==> src/rtl/qnet_cmd_tx.sv <==
// qnet_cmd_tx: arbitrates local/network command requests and serialises each into a
// 2-beat AXI-Stream packet with a per-command ack. Optional counters: QNET_TX_STATS_EN.
module qnet_cmd_tx #(
  parameter int unsigned TOUT_CYC = 1024,
  parameter int unsigned TOUT_W   = 11
) (
  input  logic             t_clk_i,
  input  logic             t_rst_i,
  input  logic             channel_up_i,
  input  logic             loc_cmd_req_i,
  input  logic             net_cmd_req_i,
  input  logic [63:0]      header_i,
  input  logic [1:0][31:0] data_i,
  output logic             loc_cmd_ack_o,
  output logic             net_cmd_ack_o,
  output logic [63:0]      m_axis_tdata_o,
  output logic             m_axis_tvalid_o,
  output logic             m_axis_tlast_o,
  input  logic             m_axis_tready_i,
  output logic             busy_o,
  output logic             tout_o,
  input  logic             tout_clr_i,
  output logic [31:0]      pkt_cnt_o,
  output logic [15:0]      drop_cnt_o
);

  typedef enum logic [2:0] {ST_IDLE, ST_HDR, ST_DAT, ST_ACK, ST_REL} state_e;
  typedef enum logic {SRC_LOC, SRC_NET} src_e;

  localparam logic [TOUT_W-1:0] TOUT_MAX = TOUT_W'(TOUT_CYC);

  state_e            state_q, state_d;
  src_e              grant_q, grant_d, last_q, last_d;
  logic [63:0]       hdr_q, hdr_d, dat_q, dat_d;
  logic [TOUT_W-1:0] stall_q, stall_d;
  logic              tout_q, tout_d;
  logic              pkt_evt, drop_evt;
  logic              granted_req, other_req, stalled, tout_set;

  assign granted_req = (grant_q == SRC_LOC) ? loc_cmd_req_i : net_cmd_req_i;
  assign other_req   = (grant_q == SRC_LOC) ? net_cmd_req_i : loc_cmd_req_i;

  always_comb begin
    // NOTE: every variable gets a default first so no path leaves it unassigned (no latch).
    state_d  = state_q;
    grant_d  = grant_q;
    last_d   = last_q;
    hdr_d    = hdr_q;
    dat_d    = dat_q;
    pkt_evt  = 1'b0;
    drop_evt = 1'b0;
    case (state_q)
      ST_IDLE: begin
        if (loc_cmd_req_i || net_cmd_req_i) begin
          if (loc_cmd_req_i && net_cmd_req_i)
            grant_d = (last_q == SRC_NET) ? SRC_LOC : SRC_NET;
          else
            grant_d = loc_cmd_req_i ? SRC_LOC : SRC_NET;
          hdr_d = header_i;
          dat_d = data_i;
          if (channel_up_i) begin
            state_d = ST_HDR;
          end else begin
            drop_evt = 1'b1;
            state_d  = ST_ACK;
          end
        end
      end
      // A link loss abandons the packet even if the beat handshakes this cycle.
      ST_HDR: begin
        if (!channel_up_i) begin
          drop_evt = 1'b1;
          state_d  = ST_ACK;
        end else if (m_axis_tready_i) begin
          state_d = ST_DAT;
        end
      end
      ST_DAT: begin
        if (!channel_up_i) begin
          drop_evt = 1'b1;
          state_d  = ST_ACK;
        end else if (m_axis_tready_i) begin
          pkt_evt = 1'b1;
          state_d = ST_ACK;
        end
      end
      ST_ACK: begin
        last_d  = grant_q;
        state_d = ST_REL;
      end
      // Leave early when the other source waits, so two held requests alternate.
      ST_REL: begin
        if (!granted_req || other_req) state_d = ST_IDLE;
      end
      default: state_d = ST_IDLE;
    endcase
  end

  assign stalled = m_axis_tvalid_o && !m_axis_tready_i;

  always_comb begin
    stall_d = stall_q;
    if (state_q == ST_IDLE || (m_axis_tvalid_o && m_axis_tready_i))
      stall_d = '0;
    else if (stalled && stall_q != TOUT_MAX)
      stall_d = stall_q + 1'b1;
    tout_set = stalled && (stall_d == TOUT_MAX);
    tout_d   = tout_q;
    if (tout_set)        tout_d = 1'b1;
    else if (tout_clr_i) tout_d = 1'b0;
  end

  always_ff @(posedge t_clk_i or posedge t_rst_i) begin
    if (t_rst_i) begin
      state_q <= ST_IDLE;
      grant_q <= SRC_LOC;
      last_q  <= SRC_NET;
      hdr_q   <= '0;
      dat_q   <= '0;
      stall_q <= '0;
      tout_q  <= 1'b0;
    end else begin
      // NOTE: sequential state uses non-blocking assignments so all flops update together.
      state_q <= state_d;
      grant_q <= grant_d;
      last_q  <= last_d;
      hdr_q   <= hdr_d;
      dat_q   <= dat_d;
      stall_q <= stall_d;
      tout_q  <= tout_d;
    end
  end

  assign m_axis_tvalid_o = (state_q == ST_HDR) || (state_q == ST_DAT);
  assign m_axis_tlast_o  = (state_q == ST_DAT);
  assign m_axis_tdata_o  = (state_q == ST_HDR) ? hdr_q :
                           (state_q == ST_DAT) ? dat_q : 64'd0;
  assign loc_cmd_ack_o   = (state_q == ST_ACK) && (grant_q == SRC_LOC);
  assign net_cmd_ack_o   = (state_q == ST_ACK) && (grant_q == SRC_NET);
  assign busy_o          = (state_q != ST_IDLE);
  assign tout_o          = tout_q;

`ifdef QNET_TX_STATS_EN
  logic [31:0] pkt_cnt_q, pkt_cnt_d;
  logic [15:0] drop_cnt_q, drop_cnt_d;

  always_comb begin
    pkt_cnt_d  = pkt_cnt_q  + (pkt_evt  ? 32'd1 : 32'd0);
    drop_cnt_d = drop_cnt_q + (drop_evt ? 16'd1 : 16'd0);
  end

  always_ff @(posedge t_clk_i or posedge t_rst_i) begin
    if (t_rst_i) begin
      pkt_cnt_q  <= '0;
      drop_cnt_q <= '0;
    end else begin
      pkt_cnt_q  <= pkt_cnt_d;
      drop_cnt_q <= drop_cnt_d;
    end
  end

  assign pkt_cnt_o  = pkt_cnt_q;
  assign drop_cnt_o = drop_cnt_q;
`else
  logic stats_unused;
  assign stats_unused = pkt_evt ^ drop_evt;
  assign pkt_cnt_o    = 32'd0;
  assign drop_cnt_o   = 16'd0;
`endif

endmodule

==> config.mk <==
export PLATFORM = ihp-sg13g2
export DESIGN_NAME = qnet_cmd_tx
export DESIGN_NICKNAME = d
export VERILOG_FILES = /design/src/rtl/qnet_cmd_tx.sv
export SDC_FILE = /design/constraint.sdc
export NUM_CORES = 1
export LEC_CHECK = 0
export BUFFER_PORTS_ARGS = -buffer_cell sg13g2_buf_2
export CORE_MARGIN = 25
export CORE_UTILIZATION = 45
export CTS_BUF_LIST = sg13g2_buf_8
export DETAILED_ROUTE_END_ITERATION = 7
export PLACE_DENSITY = 0.81
export SYNTH_ARGS = -nofsm -noshare
export SYNTH_HDL_FRONTEND = slang
export SYNTH_SLANG_ARGS = --single-unit
export TNS_END_PERCENT = 1
==> constraint.sdc <==
create_clock -name t_clk_i -period 4.8 [get_ports t_clk_i]
set_input_delay 0.24 -clock t_clk_i [delete_from_list [all_inputs] [get_ports t_clk_i]]
set_output_delay 0.24 -clock t_clk_i [all_outputs]
set_load 0.01 [all_outputs]
Yosys cells after proc, flatten, opt, wreduce, memory -nomap -nowiden:

Index checks and enable logic that the tools add are counted.
Widths: inputs -> output; s select.

* flip-flop bits (word level): 145

* $add $sub $neg: 1
* equal/unequal tests: 10
* bitwise gates (word level): 1
* muxes and demuxes: 19
* reductions and logical operators: 18

Operators with widths (number)
* $mux 64: 2
* $mux 11: 2
* $mux 3: 6
* $pmux 3 s5: 1
* $add 11x1->11 const B: 1
* $eq 11x11->1 const B: 1
* $ne 11x11->1 const B: 1
* $logic_and 1x1->1: 7
* $mux 1: 7
* $eq 3x2->1 const B: 2
* $logic_or 1x1->1: 4
* $ne 2x2->1 const B: 2
* $reduce_and 4->1: 1
* $eq 3x1->1 const B: 1
* $eq 3x3->1 const B: 1
* $logic_not 3->1: 1
* $ne 3x2->1 const B: 1
* $ne 3x3->1 const B: 1
* $reduce_bool 3->1: 1
* $logic_not 1->1: 2
* $mux 2: 1
* $reduce_and 2->1: 1
* $reduce_bool 2->1: 1
* $not 1->1: 1

Logic depth before layout (Yosys ltp):

Gate-level depths: netlist of run 1.

* depth after elaboration: 9
* mapped depth: 7
* gate-level depth less buffers: 5

Least setup slack after synthesis of run 1:

Ideal clock, no wire load.

* kind: input-to-reg
* start point: input port m_axis_tready_i
* end point: register tout_q, in the netlist tout_o
* setup time: 127 ps
* data required time: 4673 ps
* cell stages on the path: 6
* path buffers: 1
* path slack: 3722 ps
* arrival: 951 ps
* cell sequence: or2_1 > buf_1 > nor4_2 > and4_1 > a221oi_1 > o21ai_1

* word-level cells in the longest chain between the ends: 8
* elaborated cells between the ends (all ways): 11

Ends and longest elaborated chain
* start: declaration: line 19 `input logic m_axis_tready_i,`
* $logic_not 1->1: line 99 `assign stalled = m_axis_tvalid_o && !m_axis_tready_i;`
* $logic_and 1x1->1: line 99
* $logic_and 1x1->1: line 105 `else if (stalled && stall_q != TOUT_MAX)`
* $mux 11: line 105
* $mux 11: line 103 `if (state_q == ST_IDLE || (m_axis_tvalid_o && m_axis_tready_i))`
* $eq 11x11->1: line 107 `tout_set = stalled && (stall_d == TOUT_MAX);`
* $logic_and 1x1->1 *: line 107
* $mux 1 / $reduce_bool 2->1 (equally long branches)
* end signal: assignment: line 130 `tout_q <= tout_d;`
* end: declaration: line 36 `logic tout_q, tout_d;`

Every way passes the cells marked *; elsewhere a longest branch is shown, timed or not.
A chain may end at the register's enable or synchronous reset.

Worst setup path after layout of run 1:

* start point: register state_q[0]
* end point: output port m_axis_tdata_o[1]

* word-level cells in the longest chain between the ends: 3
* elaborated cells between the ends (all ways): 4

Ends and longest elaborated chain
* start: declaration: line 32 `state_e state_q, state_d;`
* start signal: assignment: line 124 `state_q <= state_d;`
* $eq 3x2->1
* $mux 64: line 137 `(state_q == ST_DAT) ? dat_q : 64'd0;`
* $mux 64 *: line 136 `assign m_axis_tdata_o = (state_q == ST_HDR) ? hdr_q :`
* end: declaration: line 16 `output logic [63:0] m_axis_tdata_o,`

Marked as above.

==> results of run 1 <==
## registers in the layout, indices dropped and copies added, names as in the netlist
signal,cells
grant_q,1
state_q,3
hdr_q,64
last_q,1
dat_q,64
stall_q,11
tout_o,1
## power groups by stage
stage / Sequential [W] / Combinational, W / Clock, W
after floorplan: 0.00257 / 0.00110 / 0
after global placement: 0.00264 / 0.00142 / 0
after detailed placement: 0.00264 / 0.00146 / 0
after CTS: 0.00264 / 0.00146 / 0.00115
after global routing: 0.00268 / 0.00158 / 0.00121
final: 0.00263 / 0.00144 / 0.00114
## per-layer routing
metal / global-route usage [%] / up-vias
Metal1: - / 2578
Metal2: 17.4 / 2196
Metal3: 13.6 / 53
Metal4: 0 / 2
Metal5: 0 / -
## cell families after synthesis
family                    count (synthesis)
buffers and inverters                   153
DFF                                     145
muxes                                   128
AOI/OAI and AO/OA                        80
and+or+nand+nor                          58
xor gates and xnor gates                 11
other                                     1
## area by class of cell
cell class              count  area, um^2  area share (%)
clock buffers              49        1160            7.57
clock inverters            15        81.6           0.535
inverters                  70         381            2.50
multi-input cells         277        3870            25.3
flip-flops and latches    145        7100            46.5
tie cells                  48         348            2.28
repair buffers            270        2330            15.3
## critical path: cells and delay by family (launching register included)
kind,cells,cell delay [ps]
flops,1,180
simple gates,1,430
buf+inv,8,1300
compound gates,1,90
## Yosys cell counts, drive strengths merged
master    n
and3      2
xor2      7
and4      1
nor3      7
nor2b     2
nand2b    4
nand3     5
buf      83
tielo     1
mux2    128
a221oi    2
dfrbpq  145
nor2     18
inv      70
or4       1
o21ai     6
nand2     9
a21o      1
nor4      1
a22oi    64
nand4     3
and2      1
xnor2     4
or2       2
a21oi     7
nand3b    2
## per-stage QoR
stage / cells / total power (W) / utilization (%) / setup slack [ps]
finish: 874 / 0.00521 / 57.1 / 2250
global route: 874 / 0.00547 / 57.1 / 2020
CTS: 874 / 0.00525 / 57.1 / 2230
detailed placement: 810 / 0.00410 / 52.4 / 2540
global placement: 810 / 0.00406 / 52.4 / 2680
floorplan: 623 / 0.00367 / - / 1880
## worst max-delay path by stage
| stage | from | end | depth (start not counted) |
|---|---|---|---|
| after floorplan | t_rst_i | dat_q[0] | 1 |
| after global placement | state_q[0] | m_axis_tdata_o[2] | 10 |
| after detailed placement | state_q[0] | m_axis_tdata_o[1] | 10 |
| after CTS | state_q[0] | m_axis_tdata_o[1] | 10 |
| after global routing | state_q[0] | m_axis_tdata_o[1] | 10 |
| final | state_q[0] | m_axis_tdata_o[1] | 10 |
==> metrics, run 1 <==
status=complete, but fails checks; failing checks=fanout limit; gp weighted congestion=approximately 0.62; Routed Metal4 length=approximately 180 um; max incr delay on CP=between 400 and 500 ps; clock root cell=buf_8; vias in the first global route=about 5300; WL Metal2=approximately 13 mm; WS Path Type=register to primary output; crit path capture type=primary output; share of layout cells above drive strength 1=approximately 29%; Final Cycle Share=roughly 53%; net switching fraction of the power=about a quarter; placed cell area=between 0.01 and 0.015 mm^2; post-synthesis simple-gate area fraction=under 10%; initial DRC count=between 150 and 200; CORE AREA=about 0.027 mm^2; commonest cells after routing, fill and taps aside=buf_2, dfrbpq_1, mux2_1; relative slew slack=between 70% and 80%; Antenna diodes=0; crit path DAT=between 2000 and 2500 ps; GRT Overall Usage=under 10%; Site Rows=43; startpoint types=register; die area=0.0463 mm^2; power per cell area=approximately 340 mW/mm^2; Worst Skew=6.29 ps; Synthesis Warnings=1; Comb power frac=between 20 and 30%; Setup TNS Final=0 ps; syn_area_per_cell=~21 um^2; Hold Vio Cnt, Final=0; CTS H-tree depth=5; hold endpoint=dat_q[3]; Ports=253; WP data required=4560 ps; Fmax achieved=roughly 400 MHz; clock period minus worst slack=roughly 2600 ps; post-CTS sizing=0; worst slew pin tran=roughly 530 ps; compound-cell area share of the yosys netlist=about 7.0%; P_int=approximately 0.004 W; CTS clock-pin slew for the worst setup and hold paths=20 ps; Synth area leaders=dfrbpq_1, mux2_1, a22oi_1, buf_1, inv_1; worst reg2reg startpoint=state_q[2]; Critical Path Fanout Max=8; FF-to-FF path depth=8; Slew Limit Fails=0; Synth Cell Area=roughly 0.012 mm^2; Final HPWL DP=22.3 mm; largest family of logic cells by synthesized area=multiplexers; drc violations=0; highest routed layer=Metal5; commonest non-fill, non-tap cell in the layout=buf_2; CTS tree=built; Tap Count=0; clock tree buffer depth=3; post-CTS setup buffer count=0; first-pass GRT wire length=approximately 40 mm; worst hold path class=primary input to register; die height=roughly 220 um; clock sink count=145; xor and xnor area share after synthesis=approximately 1.3%; mux contribution to synthesized area=a little under a fifth; maxcap violations=0; synth unique cells=32; Initial Util=between 40 and 50%; nets=around 1000; Num CTS Buffers=around 50; Worst R2R Setup Slack=roughly 2700 ps; RSZ-0062 raised after global routing=false; Initial DRT Pass Iterations=4; FILL cells=roughly 1400; area leader, netlist=dfrbpq_1; largest net degree at the start of global routing=17; ANT nets after route=0; P_leak=between 800 and 900 nW; Synth top area share=57.9%; worst skew pair latency=about 300 ps; Mapped Cells=576; Seq pwr share=about 50%; Synth-to-Final Area Change=24.3%; final instance area=around 0.015 mm^2; max-fanout violation count=1; initial antenna violation count=0; final wirelength=27.2 mm; Setup-failing EPs final=0; sequential share of the synthesized area=between 50% and 60%; routed vias/inst=5.53; Via Count=a little under 5000; die width=~220 um; CP most frequent cell=buf_1; Synth Register Bits=around 150; CP Cell Sequence=buf_1, inv_1, nor3_1, buf_1, buf_1, buf_1, buf_1, a22oi_1, inv_1, buf_2; hold buffer count at CTS=0; routed wl Metal3=between 10 and 15 mm; Net Switching=between 0.001 and 0.0015 W; Clock Power Share=around 22%; Worst R2R End=hdr_q[62]; WHS=131 ps; port buffer count=204; drt wl/cell=slightly above 30 um; grt ovf=0; Max VDD drop=approximately 0.0024 V; Crit-path slowest cell=nor3_1; worst hold start=data_i[3]; WHS Path Cells=2
No activity file was read; power rests on OpenSTA's default activity.
==> inputs of run 2 (changes only) <==
==> constraint.sdc (replaced) <==
create_clock -name t_clk_i -period 2.4 [get_ports t_clk_i]
set_input_delay 0.12 -clock t_clk_i [delete_from_list [all_inputs] [get_ports t_clk_i]]
set_output_delay 0.12 -clock t_clk_i [all_outputs]
set_load 0.01 [all_outputs]
==> run 2 against run 1 <==
Against the previous run: the run still ends with fanout limit unresolved; combinational power rose by 120%; sequential cell count is the same; die area did not move; clock-buffer cell count unchanged; sequential share of layout area down 4.4 points; non-clock buffer count rose by 99; clock skew about the same; setup slack got worse by 1800 ps; cell count up 11%; highest routed layer is now Metal4.
==> metrics, run 2 (synthesized netlist as in run 1, its figures left out) <==
status=complete, but fails checks; failing checks=fanout limit; FILL cells=~1200; initial DRC count=355; Fmax achieved=approximately 500 MHz; Slew Limit Fails=0; port buffer count=roughly 200; largest net degree at the start of global routing=17; Max VDD drop=0.0137 V; worst hold path class=primary input to register; CP Launch Point=state_q[0]; clock root cell=buf_8; Synth-to-Final Area Change=37.5%; multi-input combinational cell area=about 0.0039 mm^2; vias in the first global route=between 5000 and 6000; commonest non-fill, non-tap cell in the layout=buf_2; WL Metal2=approximately 16 mm; Final HPWL DP=between 20 and 25 mm; WS Path Type=register to primary output; clock sink count=approximately 150; Crit-path slowest cell=nor3_1; Routed Metal4 length=between 1 and 1.5 mm; CP most frequent cell=buf_2; CORE AREA=about 0.027 mm^2; final wirelength=approximately 32 mm; power per cell area=~630 mW/mm^2; Setup-failing EPs final=0; placed cell area=about 0.014 mm^2; final core utilization=between 60% and 70%; die area=~0.046 mm^2; drt wl/cell=between 30 and 40 um; Largest regs=dat_q x64, hdr_q x64, stall_q x11; die height=~220 um; drc violations=0; CTS tree=built; RSZ-0062 raised after global routing=false; grt ovf=0; initial antenna violation count=0; Initial Util=roughly 46%; worst hold start=data_i[41]; max-fanout violation count=1; Ports=253; Worst Skew=6.54 ps; GRT Overall Usage=between 8 and 9%; WHS=16.5 ps; P_leak=779 nW; worst reg2reg startpoint=state_q[2]; first-pass GRT wire length=44.1 mm; relative slew slack=a little under nine tenths; worst skew pair latency=300 ps; clock tree buffer depth=3; max incr delay on CP=slightly below 300 ps; WP data required=2280 ps; Initial DRT Pass Iterations=4; nets=roughly 1100; final instance area=approximately 0.017 mm^2; Final Cycle Share=between 80 and 90%; highest routed layer=Metal4; Tap Count=0; CP Cell Sequence=buf_1, inv_1, nor3_1, buf_2, buf_1, buf_2, a22oi_1, inv_1, buf_2; Site Rows=43; Num CTS Buffers=49; share of layout cells above drive strength 1=roughly 28%; CTS H-tree depth=5; startpoint types=register; gp weighted congestion=0.613; CTS clock-pin slew for the worst setup and hold paths=roughly 30 ps; worst slew pin tran=between 300 and 400 ps; crit path capture type=primary output; clock period minus worst slack=1980 ps; Antenna diodes=0; Via Count=about 5600; die width=around 220 um; Hold Vio Cnt, Final=0; register area=around 0.0071 mm^2; Critical Path Fanout Max=8; routed wl Metal3=about 14 mm; routed vias/inst=approximately 5.7; ANT nets after route=0; dpl ws=between 600 and 700 ps; crit path DAT=1860 ps; commonest cells after routing, fill and taps aside=buf_2, dfrbpq_1, mux2_1; post-CTS sizing=0; Setup TNS Final=0 ps; maxcap violations=0; Worst Slack Setup Final=approximately 420 ps
[run 2: critical path, delay by kind of cell (launching register included)]
kind            cells  cell delay [ps]
buf+inv             7             1000
simple gates        1              290
flops               1              200
compound gates      1               80
[run 2: worst paths after layout]
path                                            to  slack [ps]  depth (start not counted)
worst max-delay path            m_axis_tdata_o[31]         420                          9
worst min-delay path                     dat_q[41]          20                          2
worst max register to register           hdr_q[52]         640                          6
worst min register to register              tout_o         300                          2
max in group asynchronous                dat_q[52]        1540                          5
min in group asynchronous                 dat_q[9]         210                          3
[run 2: metrics by stage]
stage          instances  total power (W)
6_report             973           0.0107
5_1_grt              973           0.0112
4_1_cts              948           0.0106
3_5_place_dp         817          0.00827
3_3_place_gp         817          0.00819
2_1_floorplan        623          0.00731
[run 2: timing repair]
action,4_1_cts,5_1_grt
setup buffers,0,0
hold endpoints to repair,67,25
hold buffers,67,25
[run 2: per-layer routing]
metal,up-vias,GRT usage [%]
Metal5,-,0
Metal4,0,0.334
Metal3,170,13.9
Metal2,2615,21.2
Metal1,2790,-
[run 2: cell type report]
| cell class | instances | area share, % |
|---|---|---|
| clock buffers | 49 | 6.85 |
| clock inverters | 15 | 0.484 |
| inverters | 70 | 2.27 |
| multi-input cells | 277 | 22.9 |
| flip-flops and latches | 145 | 42.1 |
| tie cells | 48 | 2.06 |
| repair buffers | 369 | 23.4 |
[run 2: power by group]
group | internal, W | total [W] | switching, W
combinational | 0.00169 | 0.00315 | 0.00146
sequential | 0.00484 | 0.00527 | 0.000429
clock | 0.00151 | 0.00229 | 0.000778
